## src/rtl/addr_unit_pkg.sv

```systemverilog
// Shared types for the address unit: bus byte/word types, control encodings
// and the vector-fetch state enumeration.
package addr_unit_pkg;

  typedef logic [7:0]  data_t;
  typedef logic [15:0] addr_t;

  typedef enum logic {NOLOAD = 1'b0, LOAD = 1'b1} il_t;
  typedef enum logic [1:0] {PC_ADDR = 2'b00, A_ADDR = 2'b01} mm_t;
  typedef enum logic {READ = 1'b0, WRITE = 1'b1} mw_t;

  typedef enum logic [1:0] {VEC_LO, VEC_HI, RUN} fs_t;

  localparam data_t NOP_OP = 8'hEA;

endpackage

```

## src/rtl/addr_unit_if.sv

```systemverilog
// Control and memory bus of the address unit. The master side is the
// control/memory environment; the slave side is the address unit itself.
interface addr_unit_if;
  import addr_unit_pkg::*;

  il_t   il;
  mm_t   mm;
  mw_t   mw;
  logic  pc_inc;
  logic  pc_ld;
  logic  op_ld_lo;
  logic  op_ld_hi;
  data_t data_in;
  addr_t addr;
  logic  we;
  data_t inst;
  logic  ready;

  modport master (
    output il, mm, mw, pc_inc, pc_ld, op_ld_lo, op_ld_hi, data_in,
    input  addr, we, inst, ready
  );

  modport slave (
    input  il, mm, mw, pc_inc, pc_ld, op_ld_lo, op_ld_hi, data_in,
    output addr, we, inst, ready
  );

endinterface

```

## src/rtl/addr_unit_pc_reg.sv

```systemverilog
// Program counter: byte-wise vector load, full load, increment with wrap.
module pc_reg
  import addr_unit_pkg::*;
(
  input  logic  clk,
  input  logic  rst_n,
  input  logic  vec_lo_i,
  input  logic  vec_hi_i,
  input  logic  ld_i,
  input  logic  inc_i,
  input  data_t vec_i,
  input  addr_t ld_val_i,
  output addr_t pc_o
);

  addr_t pc_q;
  addr_t pc_d;

  // Next PC: vector bytes first, then load over increment over hold.
  always_comb begin
    pc_d = pc_q;
    if (vec_lo_i) begin
      pc_d[7:0] = vec_i;
    end else if (vec_hi_i) begin
      pc_d[15:8] = vec_i;
    end else if (ld_i) begin
      pc_d = ld_val_i;
    end else if (inc_i) begin
      pc_d = pc_q + 16'd1;
    end
  end

  // PC register.
  always_ff @(posedge clk or negedge rst_n) begin
    if (!rst_n) begin
      pc_q <= '0;
    end else begin
      pc_q <= pc_d;
    end
  end

  assign pc_o = pc_q;

endmodule

```

## src/rtl/addr_unit.sv

```systemverilog
// Address unit: reset-vector fetch sequencer, operand address latches,
// instruction register and memory address mux.
module addr_unit
  import addr_unit_pkg::*;
#(
  parameter addr_t RESET_VEC = 16'hFFFC
) (
  input  logic         clk,
  input  logic         rst_n,
  addr_unit_if.slave   bus
);

  fs_t   state_q;
  logic  ready_q;
  data_t adl_q, adl_d;
  data_t adh_q, adh_d;
  data_t inst_q, inst_d;
  addr_t pc;
  addr_t op_addr;
  logic  run;

  assign run     = (state_q == RUN);
  assign op_addr = {adh_q, adl_q};

  // Vector fetch sequencer; ready is registered alongside the state.
  always_ff @(posedge clk or negedge rst_n) begin
    if (!rst_n) begin
      state_q <= VEC_LO;
      ready_q <= 1'b0;
    end else begin
      case (state_q)
        VEC_LO: begin
          state_q <= VEC_HI;
          ready_q <= 1'b0;
        end
        VEC_HI: begin
          state_q <= RUN;
          ready_q <= 1'b1;
        end
        RUN: begin
          state_q <= RUN;
          ready_q <= 1'b1;
        end
        default: begin
          state_q <= VEC_LO;
          ready_q <= 1'b0;
        end
      endcase
    end
  end

  pc_reg u_pc (
    .clk      (clk),
    .rst_n    (rst_n),
    .vec_lo_i (state_q == VEC_LO),
    .vec_hi_i (state_q == VEC_HI),
    .ld_i     (run && bus.pc_ld),
    .inc_i    (run && bus.pc_inc),
    .vec_i    (bus.data_in),
    .ld_val_i (op_addr),
    .pc_o     (pc)
  );

  // Operand address latches and instruction register, active only in RUN.
  always_comb begin
    adl_d  = adl_q;
    adh_d  = adh_q;
    inst_d = inst_q;
    if (run) begin
      if (bus.op_ld_lo) adl_d = bus.data_in;
      if (bus.op_ld_hi) adh_d = bus.data_in;
      if (bus.il == LOAD) inst_d = bus.data_in;
    end
  end

  // Operand and instruction registers.
  always_ff @(posedge clk or negedge rst_n) begin
    if (!rst_n) begin
      adl_q  <= '0;
      adh_q  <= '0;
      inst_q <= NOP_OP;
    end else begin
      adl_q  <= adl_d;
      adh_q  <= adh_d;
      inst_q <= inst_d;
    end
  end

  // Address mux and write enable; unknown mm encodings fall back to PC.
  always_comb begin
    bus.addr = RESET_VEC;
    bus.we   = 1'b0;
    case (state_q)
      VEC_LO:  bus.addr = RESET_VEC;
      VEC_HI:  bus.addr = RESET_VEC + 16'd1;
      RUN: begin
        bus.addr = (bus.mm == A_ADDR) ? op_addr : pc;
        bus.we   = (bus.mw == WRITE);
      end
      default: bus.addr = RESET_VEC;
    endcase
  end

  assign bus.inst  = inst_q;
  assign bus.ready = ready_q;

endmodule

```

## src/flat_wrapper.sv

```systemverilog
// flat-port wrapper written by rule: the top's interface ports become plain ports
module addr_unit_flat import addr_unit_pkg::*;
#(
  parameter addr_t RESET_VEC = 16'hFFFC
)
  (clk, rst_n, bus_il, bus_mm, bus_mw, bus_pc_inc, bus_pc_ld, bus_op_ld_lo, bus_op_ld_hi, bus_data_in, bus_addr, bus_we, bus_inst, bus_ready);
  addr_unit_if bus_i ();
  input  logic clk;
  input  logic rst_n;
  input wire logic [$bits(bus_i.il)-1:0] bus_il;
  input wire logic [$bits(bus_i.mm)-1:0] bus_mm;
  input wire logic [$bits(bus_i.mw)-1:0] bus_mw;
  input wire logic [$bits(bus_i.pc_inc)-1:0] bus_pc_inc;
  input wire logic [$bits(bus_i.pc_ld)-1:0] bus_pc_ld;
  input wire logic [$bits(bus_i.op_ld_lo)-1:0] bus_op_ld_lo;
  input wire logic [$bits(bus_i.op_ld_hi)-1:0] bus_op_ld_hi;
  input wire logic [$bits(bus_i.data_in)-1:0] bus_data_in;
  output wire logic [$bits(bus_i.addr)-1:0] bus_addr;
  output wire logic [$bits(bus_i.we)-1:0] bus_we;
  output wire logic [$bits(bus_i.inst)-1:0] bus_inst;
  output wire logic [$bits(bus_i.ready)-1:0] bus_ready;
  assign bus_i.il = bus_il;
  assign bus_i.mm = bus_mm;
  assign bus_i.mw = bus_mw;
  assign bus_i.pc_inc = bus_pc_inc;
  assign bus_i.pc_ld = bus_pc_ld;
  assign bus_i.op_ld_lo = bus_op_ld_lo;
  assign bus_i.op_ld_hi = bus_op_ld_hi;
  assign bus_i.data_in = bus_data_in;
  assign bus_addr = bus_i.addr;
  assign bus_we = bus_i.we;
  assign bus_inst = bus_i.inst;
  assign bus_ready = bus_i.ready;
  addr_unit #(.RESET_VEC(RESET_VEC)) u_core (.clk(clk), .rst_n(rst_n), .bus(bus_i));
endmodule
```

## config.mk

```make
export PLATFORM = asap7
export DESIGN_NAME = addr_unit_flat
export DESIGN_NICKNAME = d
export VERILOG_FILES = /design/src/rtl/addr_unit_pkg.sv /design/src/rtl/addr_unit_if.sv /design/src/rtl/addr_unit_pc_reg.sv /design/src/rtl/addr_unit.sv /design/src/flat_wrapper.sv
export SDC_FILE = /design/constraint.sdc
export NUM_CORES = 1
export LEC_CHECK = 0
export ABC_AREA = 1
export BUFFER_PORTS_ARGS = -buffer_cell BUFx2_ASAP7_75t_R
export CAP_MARGIN = 20
export CORE_ASPECT_RATIO = 1.25
export CORE_UTILIZATION = 45
export CORNER = BC
export CTS_BUF_LIST = BUFx4_ASAP7_75t_R
export CTS_CLUSTER_SIZE = 30
export DETAILED_ROUTE_END_ITERATION = 8
export PLACE_DENSITY = 0.67
export SETUP_SLACK_MARGIN = 40.0
export SLEW_MARGIN = 5
export SYNTH_ARGS = -nofsm -noshare
export SYNTH_HDL_FRONTEND = slang
export SYNTH_SLANG_ARGS = --single-unit
```

## constraint.sdc

```tcl
# times in ps, capacitances in fF
create_clock -name clk -period 246 [get_ports clk]
set_input_delay 12.3 -clock clk [delete_from_list [all_inputs] [get_ports clk]]
set_output_delay 12.3 -clock clk [all_outputs]
set_load 5 [all_outputs]
```

==> flow_summary.toml, run 1 <==
[cts]
cts_sinks = 42
htreeDepth = 2
cts_buffers = 5
cts.clk_slew.worst_paths_ps = 19
cts-root-buf = "BUFx4"
tritoncts = "built"
clock_latency_ps = 43
clockBufferDepth = 2

[layout]
finalInstanceArea_um2 = 51.0
fillers = 534
drive_above_1_share_pct = 28.8
diodes = 0
finalNonFillerCells = 516
multi_input_area_um2 = 22.2
utilization_pct = 56.8
final-seq-area_um2 = 15.9
num-nets-final = 455
area_growth_pct = 23.6

[critical_path]
critPathLaunchType = "register"
crit_fanout = 11
reg2reg_depth = 7
r2r_setup_slack_ps = 42
critPathRequiredTime_ps = 234
r2r-end = "u_core.u_pc.pc_o[4]"
timing.rr.start = "u_core.bus.ready"
criticalPathCategory = "reg -> out"
cp-endpoint = "bus_addr[5]"
end_kind = "output pin"
crit_start = "u_core.bus.ready"
crit_arrival_ps = 197

[floorplanning]
core_um2 = 89.8
die_h_um = 12.7
die_area_um2 = 134
num_rows = 39
io_pins = 44
chipWidth_um = 10.6
initial_utilization_pct = 46.0

[sta]
finClkSkew_ps = 2.58
final.period_utilization_pct = 84.9
min_period_ps = 209
slew_headroom_pct = 52.4
hold_viol_final = 0
tightestPinTransition_ps = 152
fin_ws_ps = 37.1
report.final.slew_viol_count = 0
rsz0062_at_grt = "yes"
fin_setup_tns_ps = 0
setup_viol = 0
fmax_mhz = 4790

[route]
vias_per_cell = 6.27
drtIter0Drc = 44
wl_per_cell_um = 1.80
wirelength_um = 929
dr_wl_m4_um = 71
detail-route-antenna-nets = 0
drt_pass1_iterations = 2
dr_wl_m3_um = 488
wl_m2_um = 345
vias = 3235
remaining_drc_errors = 0

[place]
portBuffers = 43
routabilityCongestion = 0.581
dp_hpwl_um = 696
placed_cell_area_um2 = 47.9
dp_slack_ps = 43.7
place_inst = 478

[global_route]
first_global_vias = 2892
grt_overflow = 0
grt_pass1_wl_um = 1480
grt_max_degree = 43
grt_usage_pct = 8.72

[min_path]
hp-class = "in -> async"

[job]
drv_cap = 0

[power_and_ir_drop]
leakage_nw = 25.5
p_per_area_nw_per_um2 = 13300
ir_drop_uv = 4240

[synth]
ys_types = 27
yosysWarningCount = 1
netlist_area_um2 = 41.3
synth_seq_cells = 42
synth-main-ff-cell = "DFFASRHQNx1"
ys_seq_area_share_pct = 38.6
synthCells = 324
async_flop_share_pct = 100
syn_avg_cell_area_um2 = 0.127

[outcome]
status = "finished, final reports clean"
[per-stage QoR]
step / total power, W / hold slack (ps)
6_report: 0.000679 / 2.77
4_1_cts: 0.000676 / 0.793
3_5_place_dp: 0.000519 / 32.7
2_1_floorplan: 0.000467 / -13.5
5_1_grt: 0.000701 / 2.63
3_3_place_gp: 0.000518 / 32.7
[sequential cells by signal (all words and copies together) (netlist names)]
signal            flops
u_core.adh_q          8
u_core.adl_q          8
u_core.bus.inst       8
u_core.bus.ready      1
u_core.state_q        1
u_core.u_pc.pc_o     16
[worst min path at each step]
stage | endpoint | slack (ps) | depth (start not counted)
CTS | u_core.u_pc.pc_o[6] | 0.8 | 3
finish | u_core.u_pc.pc_o[2] | 3 | 2
detailed placement | u_core.u_pc.pc_o[15] | 33 | 3
floorplan | u_core.bus.inst[1] | -13 | 0
global placement | u_core.u_pc.pc_o[15] | 33 | 3
global route | u_core.adl_q[2] | 3 | 3
[Yosys cell counts, drive strengths merged, types with 4 or more instances]
library cell | instances | share of area, %
AND3 | 7 | 1.5
DFFASRHQN | 42 | 39
NOR2 | 46 | 9.7
AO32 | 4 | 1.1
OAI21 | 30 | 8.5
OA21 | 11 | 2.7
AOI21 | 4 | 1.1
AOI22 | 9 | 3.2
AND2 | 15 | 3.3
INV | 43 | 4.8
BUF | 15 | 2.9
AO21 | 48 | 10
XOR2 | 4 | 1.6
NAND2 | 36 | 7.9
[routing by layer]
metal  vias to the layer above  global-route usage (%)  share of wire [%]
M3                         162                    18.5                 53
M1                        1240                       -                  -
M6                           0                       0                  0
M2                        1802                    19.7                 37
M4                          31                    2.27                7.6
M5                           0                    1.94                2.6
M7                           -                       0                  0
[layout by cell type, fill, tap and decap left out]
cell         synthesis  final
NOR3x1               2      2
INVx6                0      1
OAI21x1             30     30
XNOR2x2              1      1
INVx4                0      2
AND3x1               7      7
AND2x4               1      1
AND2x2              14     14
TIEHIx1              1     42
XOR2x2               4      4
OR3x1                1      1
NAND2x2              2      2
DFFASRHQNx1         42     42
OA21x2              11     11
BUFx3                5     15
AOI21x1              4      4
NAND2x1             34     35
INVx1               39     39
OR4x1                2      2
AND4x1               1      1
NOR2x1              46     46
AO32x1               4      4
AO21x1              48     48
INVx3                2      2
BUFx2                9     63
INVx2                2      2
OA22x2               2      2
BUFx4                0      6
AOI22x1              9      9
[what timing repair did]
| action | CTS | global route |
|---|---|---|
| hold buffers | 20 | 1 |
| cloned | 2 | 0 |
| setup buffers | 3 | 4 |
| endpoints found under the hold margin | 43 | 1 |
| pin swaps | 1 | 0 |
| setup endpoints to repair | 13 | 22 |
| resized for setup | 4 | 0 |
[cell families after synthesis]
group | Yosys count | synth area share (%)
xor gates and xnor gates | 5 | 1.94
AOI/OAI and AO/OA | 108 | 27.5
DFF | 42 | 38.6
other | 1 | 0.106
and+or+nand+nor | 110 | 24.2
buffers and inverters | 58 | 7.70
[power breakdown]
| part | switching, W | internal, W | total [W] |
|---|---|---|---|
| combinational | 0.000149 | 0.000108 | 0.000257 |
| clock | 0.0000905 | 0.0000632 | 0.000154 |
| sequential | 0.0000285 | 0.000240 | 0.000269 |
[critical path, stage by stage (launching register included)]
cell	delay, ps
DFFASRHQNx1	53
INVx3	15
NAND2x2	15
INVx6	16
OA21x2	20
OAI21x1	9
BUFx2	21
[cell type report]
cell class	instances	share of cell area, %
multi-input combinational	224	43.6
sequential	42	31.2
timing repair buffer	78	11.6
tap	78	4.46
inverter	43	3.94
tie	42	3.60
clock buffer	6	1.20
clock inverter	2	0.314
timing repair inverter	1	0.171
(Power assumes the default switching activity.)
==> inputs of run 2 (changes only) <==
--- a/config.mk
+++ b/config.mk
@@ -14,7 +14,7 @@
 export CTS_BUF_LIST = BUFx4_ASAP7_75t_R
 export CTS_CLUSTER_SIZE = 30
 export DETAILED_ROUTE_END_ITERATION = 8
-export PLACE_DENSITY = 0.67
+export PLACE_DENSITY = 0.69
 export SETUP_SLACK_MARGIN = 40.0
 export SLEW_MARGIN = 5
 export SYNTH_ARGS = -nofsm -noshare
==> constraint.sdc (replaced) <==
# times in ps, capacitances in fF
create_clock -name clk -period 190 [get_ports clk]
set_input_delay 9.5 -clock clk [delete_from_list [all_inputs] [get_ports clk]]
set_output_delay 9.5 -clock clk [all_outputs]
set_load 5 [all_outputs]
==> run 2 against run 1 <==
Against the previous run: die area is the same; the run now ends with negative setup slack unresolved; sequential share of layout area shrank 2.6 points; worst setup slack lost 44 ps.
==> flow_summary.toml, run 2 (same netlist as run 1, synthesis figures left out) <==
[floorplanning]
die_area_um2 = 134
core_um2 = 89.8
io_pins = 44
initial_utilization_pct = 46.0
num_rows = 39
chipWidth_um = 10.6
die_h_um = 12.7

[layout]
utilization_pct = 62.1
drive_above_1_share_pct = 37.8
largest_reg_flops = 16
area_growth_pct = 35.0
num-nets-final = 485
finalNonFillerCells = 546
diodes = 0
layout_common_cells = "BUFx2, NOR2x1, DFFASRHQNx1, TIEHIx1, BUFx3"
final_common_cell = "BUFx2"

[route]
maxUsedRoutingLayer = "M5"
wl_per_cell_um = 1.87
vias = 3416
drtIter0Drc = 89
wirelength_um = 1020
dr_wl_m3_um = 556
drt_pass1_iterations = 3
wl_m2_um = 333
dr_wl_m4_um = 104
remaining_drc_errors = 0
detail-route-antenna-nets = 0
vias_per_cell = 6.26

[sta]
finClkSkew_ps = 2.33
fin_setup_tns_ps = -77.5
report.final.slew_viol_count = 0
rsz0062_at_grt = "yes"
fin_ws_ps = -6.64
min_period_ps = 197
final.period_utilization_pct = 103
tightestPinTransition_ps = 139
fmax_mhz = 5090
setup_viol = 14
slew_headroom_pct = 56.7
hold_viol_final = 0

[cts]
htreeDepth = 2
tritoncts = "built"
cts.clk_slew.worst_paths_ps = 19
cts-root-buf = "BUFx4"
cts_sinks = 42
clockBufferDepth = 2
clock_latency_ps = 43
cts_buffers = 5

[place]
portBuffers = 43
routabilityCongestion = 0.540
place_inst = 488
dp_hpwl_um = 731

[job]
drv_cap = 0

[critical_path]
crit_fanout = 7
worstPathCellList = "INVx3 > NAND2x2 > INVx5 > BUFx6f > OAI21x1 > AO21x2 > BUFx3"
slowest_delay_ps = 50
end_kind = "output pin"
cp_slowest_cell = "DFFASRHQNx1"
crit_arrival_ps = 187
r2r_setup_slack_ps = 2
criticalPathCategory = "reg -> out"
critPathLaunchType = "register"
critPathRequiredTime_ps = 181

[global_route]
grt_overflow = 0
grt_usage_pct = 9.26
grt_max_degree = 39
first_global_vias = 3124
grt_pass1_wl_um = 1570

[outcome]
violations = "negative setup slack"
status = "finished, violations left"

[power_and_ir_drop]
p_per_area_nw_per_um2 = 16600
ir_drop_uv = 4600
leakage_nw = 31.5

[min_path]
hp-class = "in -> reg"
-- run 2: cell count changes in the layout (fill, tap and decap cells not counted), sizes merged --
cell,before,now
NAND2,37,39
BUF,84,112
-- run 2: area by class of cell --
type / instances / area [um2]
Timing Repair inverter: 1 / 0.0729
Clock inverter: 2 / 0.160
Sequential cell: 42 / 15.9
Tie cell: 42 / 1.84
Inverter: 43 / 2.08
Tap cell: 78 / 2.27
Multi-Input combinational cell: 226 / 23.3
Fill cell: 446 / 34.1
Timing Repair Buffer: 106 / 9.52
Clock buffer: 6 / 0.612
-- run 2: power breakdown --
group	leakage, nW	switching (W)	internal, W
registers	4.94	0.0000309	0.000311
logic	26.0	0.000212	0.000172
clock network	0.571	0.000119	0.0000819
-- run 2: timing repair --
action                                  in CTS  in global routing
gates cloned                                 4                  1
endpoints found under the setup margin      57                 58
hold buffers                                22                  2
gates resized for setup                     44                 13
endpoints found under the hold margin       63                 12
pin swaps                                   13                  5
setup buffers                               15                  6
-- run 2: metrics by stage --
stage	power (W)	setup WS [ps]	cell area [um2]	hold slack, ps
final	0.000926	-6.64	55.8	4.70
after global placement	0.000687	8.42	49.4	29.3
after detailed placement	0.000689	5.86	49.4	29.1
after floorplan	0.000612	6.70	43.9	-16.3
after CTS	0.000921	-5.10	54.6	0.363
after global routing	0.000952	-13.3	55.8	4.02
-- run 2: layer usage --
| layer | vias up | track usage, % |
|---|---|---|
| M7 | - | 0 |
| M6 | 0 | 0 |
| M5 | 0 | 1.91 |
| M4 | 38 | 2.69 |
| M3 | 216 | 20.7 |
| M2 | 1860 | 19.4 |
| M1 | 1302 | - |
-- run 2: critical path: cells and delay by family, from the launching register on --
kind	cells	cell delay, ps
compound gates	2	27
flops	1	50
simple gates	1	12
buf+inv	4	52
-- run 2: final timing paths --
kind                                    start                   to  depth (start not counted)
hold reg to reg            u_core.bus.inst[4]   u_core.bus.inst[4]                          2
setup / recovery             u_core.bus.ready         bus_addr[14]                          7
setup reg to reg             u_core.bus.ready  u_core.u_pc.pc_o[1]                          7
hold / removal                 bus_data_in[0]  u_core.u_pc.pc_o[8]                          5
max in group asynchronous               rst_n  u_core.u_pc.pc_o[3]                          4
min in group asynchronous               rst_n  u_core.u_pc.pc_o[0]                          3
==> inputs of run 3 (changes only) <==
--- a/config.mk
+++ b/config.mk
@@ -5,7 +5,6 @@
 export SDC_FILE = /design/constraint.sdc
 export NUM_CORES = 1
 export LEC_CHECK = 0
-export ABC_AREA = 1
 export BUFFER_PORTS_ARGS = -buffer_cell BUFx2_ASAP7_75t_R
 export CAP_MARGIN = 20
 export CORE_ASPECT_RATIO = 1.25
@@ -15,7 +14,7 @@
 export CTS_CLUSTER_SIZE = 30
 export DETAILED_ROUTE_END_ITERATION = 8
 export PLACE_DENSITY = 0.69
-export SETUP_SLACK_MARGIN = 40.0
+export SETUP_SLACK_MARGIN = 30.0
 export SLEW_MARGIN = 5
 export SYNTH_ARGS = -nofsm -noshare
 export SYNTH_HDL_FRONTEND = slang
==> run 3 against run 2 <==
Against the previous run: clock skew is 0.80 ps higher; routed wire length grew 4.4%; sequential cell count unchanged; sequential share of layout area shrank 1.1 points; the run still ends with negative setup slack unresolved; register-to-register slack worse by 19 ps; critical path type is now reg -> reg; first-iteration DRC count shrank 20%; critical path depth decreased by 1; via count up 2.1%; global-route usage is 1.0 points higher; cell count fell by 3.3%.
==> flow_summary.toml, run 3 <==
[synth]
ys_seq_area_share_pct = 42.0
netlist_area_um2 = 37.9
synth_top_cell_area_share_pct = 42.0
synthTopCellsByArea = "DFFASRHQNx1, AO21x1, AND3x1, NOR2x1, NAND2x1"
synth_commonest_cells = "AO21x1, DFFASRHQNx1, INVx1"
synth-main-ff-cell = "DFFASRHQNx1"
syn_avg_cell_area_um2 = 0.129
synth.most_common_cell = "AO21x1"
async_flop_share_pct = 100
synthCells = 293
yosysWarningCount = 1
yosys.area.top_type = "DFFASRHQNx1"
ys_types = 26
synth_seq_cells = 42

[layout]
finalInstanceArea_um2 = 57.9
drive_above_1_share_pct = 47.1
num-nets-final = 471
layout_common_cells = "BUFx2, AO21x1, DFFASRHQNx1, TIEHIx1, BUFx6f"
fillers = 402
largest_reg_flops = 16
diodes = 0
finalNonFillerCells = 528
area_growth_pct = 52.8
final_common_cell = "BUFx2"
utilization_pct = 71.1

[route]
detail-route-antenna-nets = 0
remaining_drc_errors = 0
vias = 3489
drtIter0Drc = 71
wl_per_cell_um = 2.02
wirelength_um = 1060
vias_per_cell = 6.61
drt_pass1_iterations = 4

[critical_path]
end_kind = "register"
cp-endpoint = "u_core.u_pc.pc_o[13]"
crit_fanout = 5
timing.rr.start = "u_core.u_pc.pc_o[2]"
worst-path-buf-inv = 1
cp.depth = 6
worstPathCellList = "OR5x1 > OR5x1 > BUFx3 > OR3x1 > AND3x1 > OR3x1"
r2r_setup_slack_ps = -17
critPathRequiredTime_ps = 230
cp_slowest_cell = "DFFASRHQNx1"
r2r-end = "u_core.u_pc.pc_o[13]"
crit_start = "u_core.u_pc.pc_o[2]"
criticalPathCategory = "reg -> reg"
crit_arrival_ps = 247
critPathLaunchType = "register"
reg2reg_depth = 6
worst_path_dominant_cell_family = "simple AND/OR/NAND/NOR gates"
slowest_delay_ps = 45

[sta]
hold_viol_final = 0
tightestPinTransition_ps = 77.7
setup_viol = 23
min_period_ps = 207
slew_headroom_pct = 75.7
fin_setup_tns_ps = -132
final.period_utilization_pct = 109
report.final.slew_viol_count = 0
rsz0062_at_grt = "yes"
fin_ws_ps = -16.8
finClkSkew_ps = 3.13
fmax_mhz = 4840

[job]
drv_cap = 0

[global_route]
grt_pass1_wl_um = 1580
grt_max_degree = 22
first_global_vias = 3118
grt_usage_pct = 10.3
grt_overflow = 0

[floorplanning]
io_pins = 44
num_rows = 37
die_area_um2 = 125
initial_utilization_pct = 46.5
chipWidth_um = 10.2
core_um2 = 81.5
die_h_um = 12.3

[min_path]
min_from = "bus_il"
hp-class = "in -> reg"

[cts]
cts_sinks = 42
cts.clk_slew.worst_paths_ps = 19
tritoncts = "built"
htreeDepth = 2
cts_buffers = 5
cts-root-buf = "BUFx4"
clockBufferDepth = 2
clock_latency_ps = 44

[power_and_ir_drop]
leakage_nw = 39.1
finalPower_w = 0.000953
p_per_area_nw_per_um2 = 16500
ir_drop_uv = 4990

[place]
placed_cell_area_um2 = 47.2
dp_hpwl_um = 683
portBuffers = 43
place_inst = 464
routabilityCongestion = 0.614

[outcome]
status = "finished, violations left"
violations = "negative setup slack"
-- run 3: layout make-up --
| class | instances | area (um2) | area share [%] |
|---|---|---|---|
| Clock buffer | 5 | 0.510 | 0.881 |
| Clock inverter | 3 | 0.204 | 0.352 |
| Inverter | 39 | 1.76 | 3.05 |
| Multi-Input combinational cell | 197 | 21.5 | 37.2 |
| Sequential cell | 42 | 15.9 | 27.5 |
| Tap cell | 74 | 2.16 | 3.73 |
| Tie cell | 42 | 1.84 | 3.17 |
| Timing Repair Buffer | 126 | 14.0 | 24.1 |
-- run 3: what timing repair did --
action,CTS,global route
endpoints found under the hold margin,51,0
resized for setup,86,44
cloned,4,1
setup endpoints to repair,50,58
setup buffers,14,15
pin swaps,24,15
hold buffers,22,0
-- run 3: worst min path at each step --
stage,endpoint,slack [ps],cells after the start
after global routing,u_core.bus.inst[7],3,4
final,u_core.bus.inst[7],3,4
after detailed placement,u_core.bus.inst[2],23,1
after CTS,u_core.bus.inst[7],2,4
after floorplan,u_core.bus.inst[1],-16,0
after global placement,u_core.bus.inst[2],22,1
-- run 3: logic make-up (layout without fill, tap and decap cells) --
logic type | count (synthesis) | count (layout) | synth area share [%]
xor gates and xnor gates | 4 | 4 | 1.73
AOI/OAI and AO/OA | 85 | 85 | 23.3
DFF | 42 | 42 | 42.0
other | 1 | 42 | 0.115
and+or+nand+nor | 108 | 108 | 25.4
buffers and inverters | 53 | 173 | 7.39
-- run 3: through the flow --
stage | hold WS [ps] | setup slack (ps)
2_1_floorplan | -16.3 | -28.2
3_3_place_gp | 22.1 | -7.27
3_5_place_dp | 22.6 | -10.2
4_1_cts | 2.48 | -12.7
5_1_grt | 2.64 | -18.8
6_report | 2.72 | -16.8
-- run 3: metal layers --
metal  wire, um  global-route usage, %  vias up
M5           30                   2.77        2
M6            0                      0        0
M1            -                      -     1280
M4          123                   3.12       31
M3          579                   22.2      281
M2          329                   21.8     1895
M7            0                      0        -
-- run 3: where the power goes --
part | internal [W] | switching [W]
clock | 0.0000708 | 0.000122
combinational | 0.000213 | 0.000204
sequential | 0.000308 | 0.0000349
-- run 3: tightest hold or removal path: stages --
cell and delay (ps):
BUFx2 10, BUFx2 14, NAND2x2 10, AO21x1 16
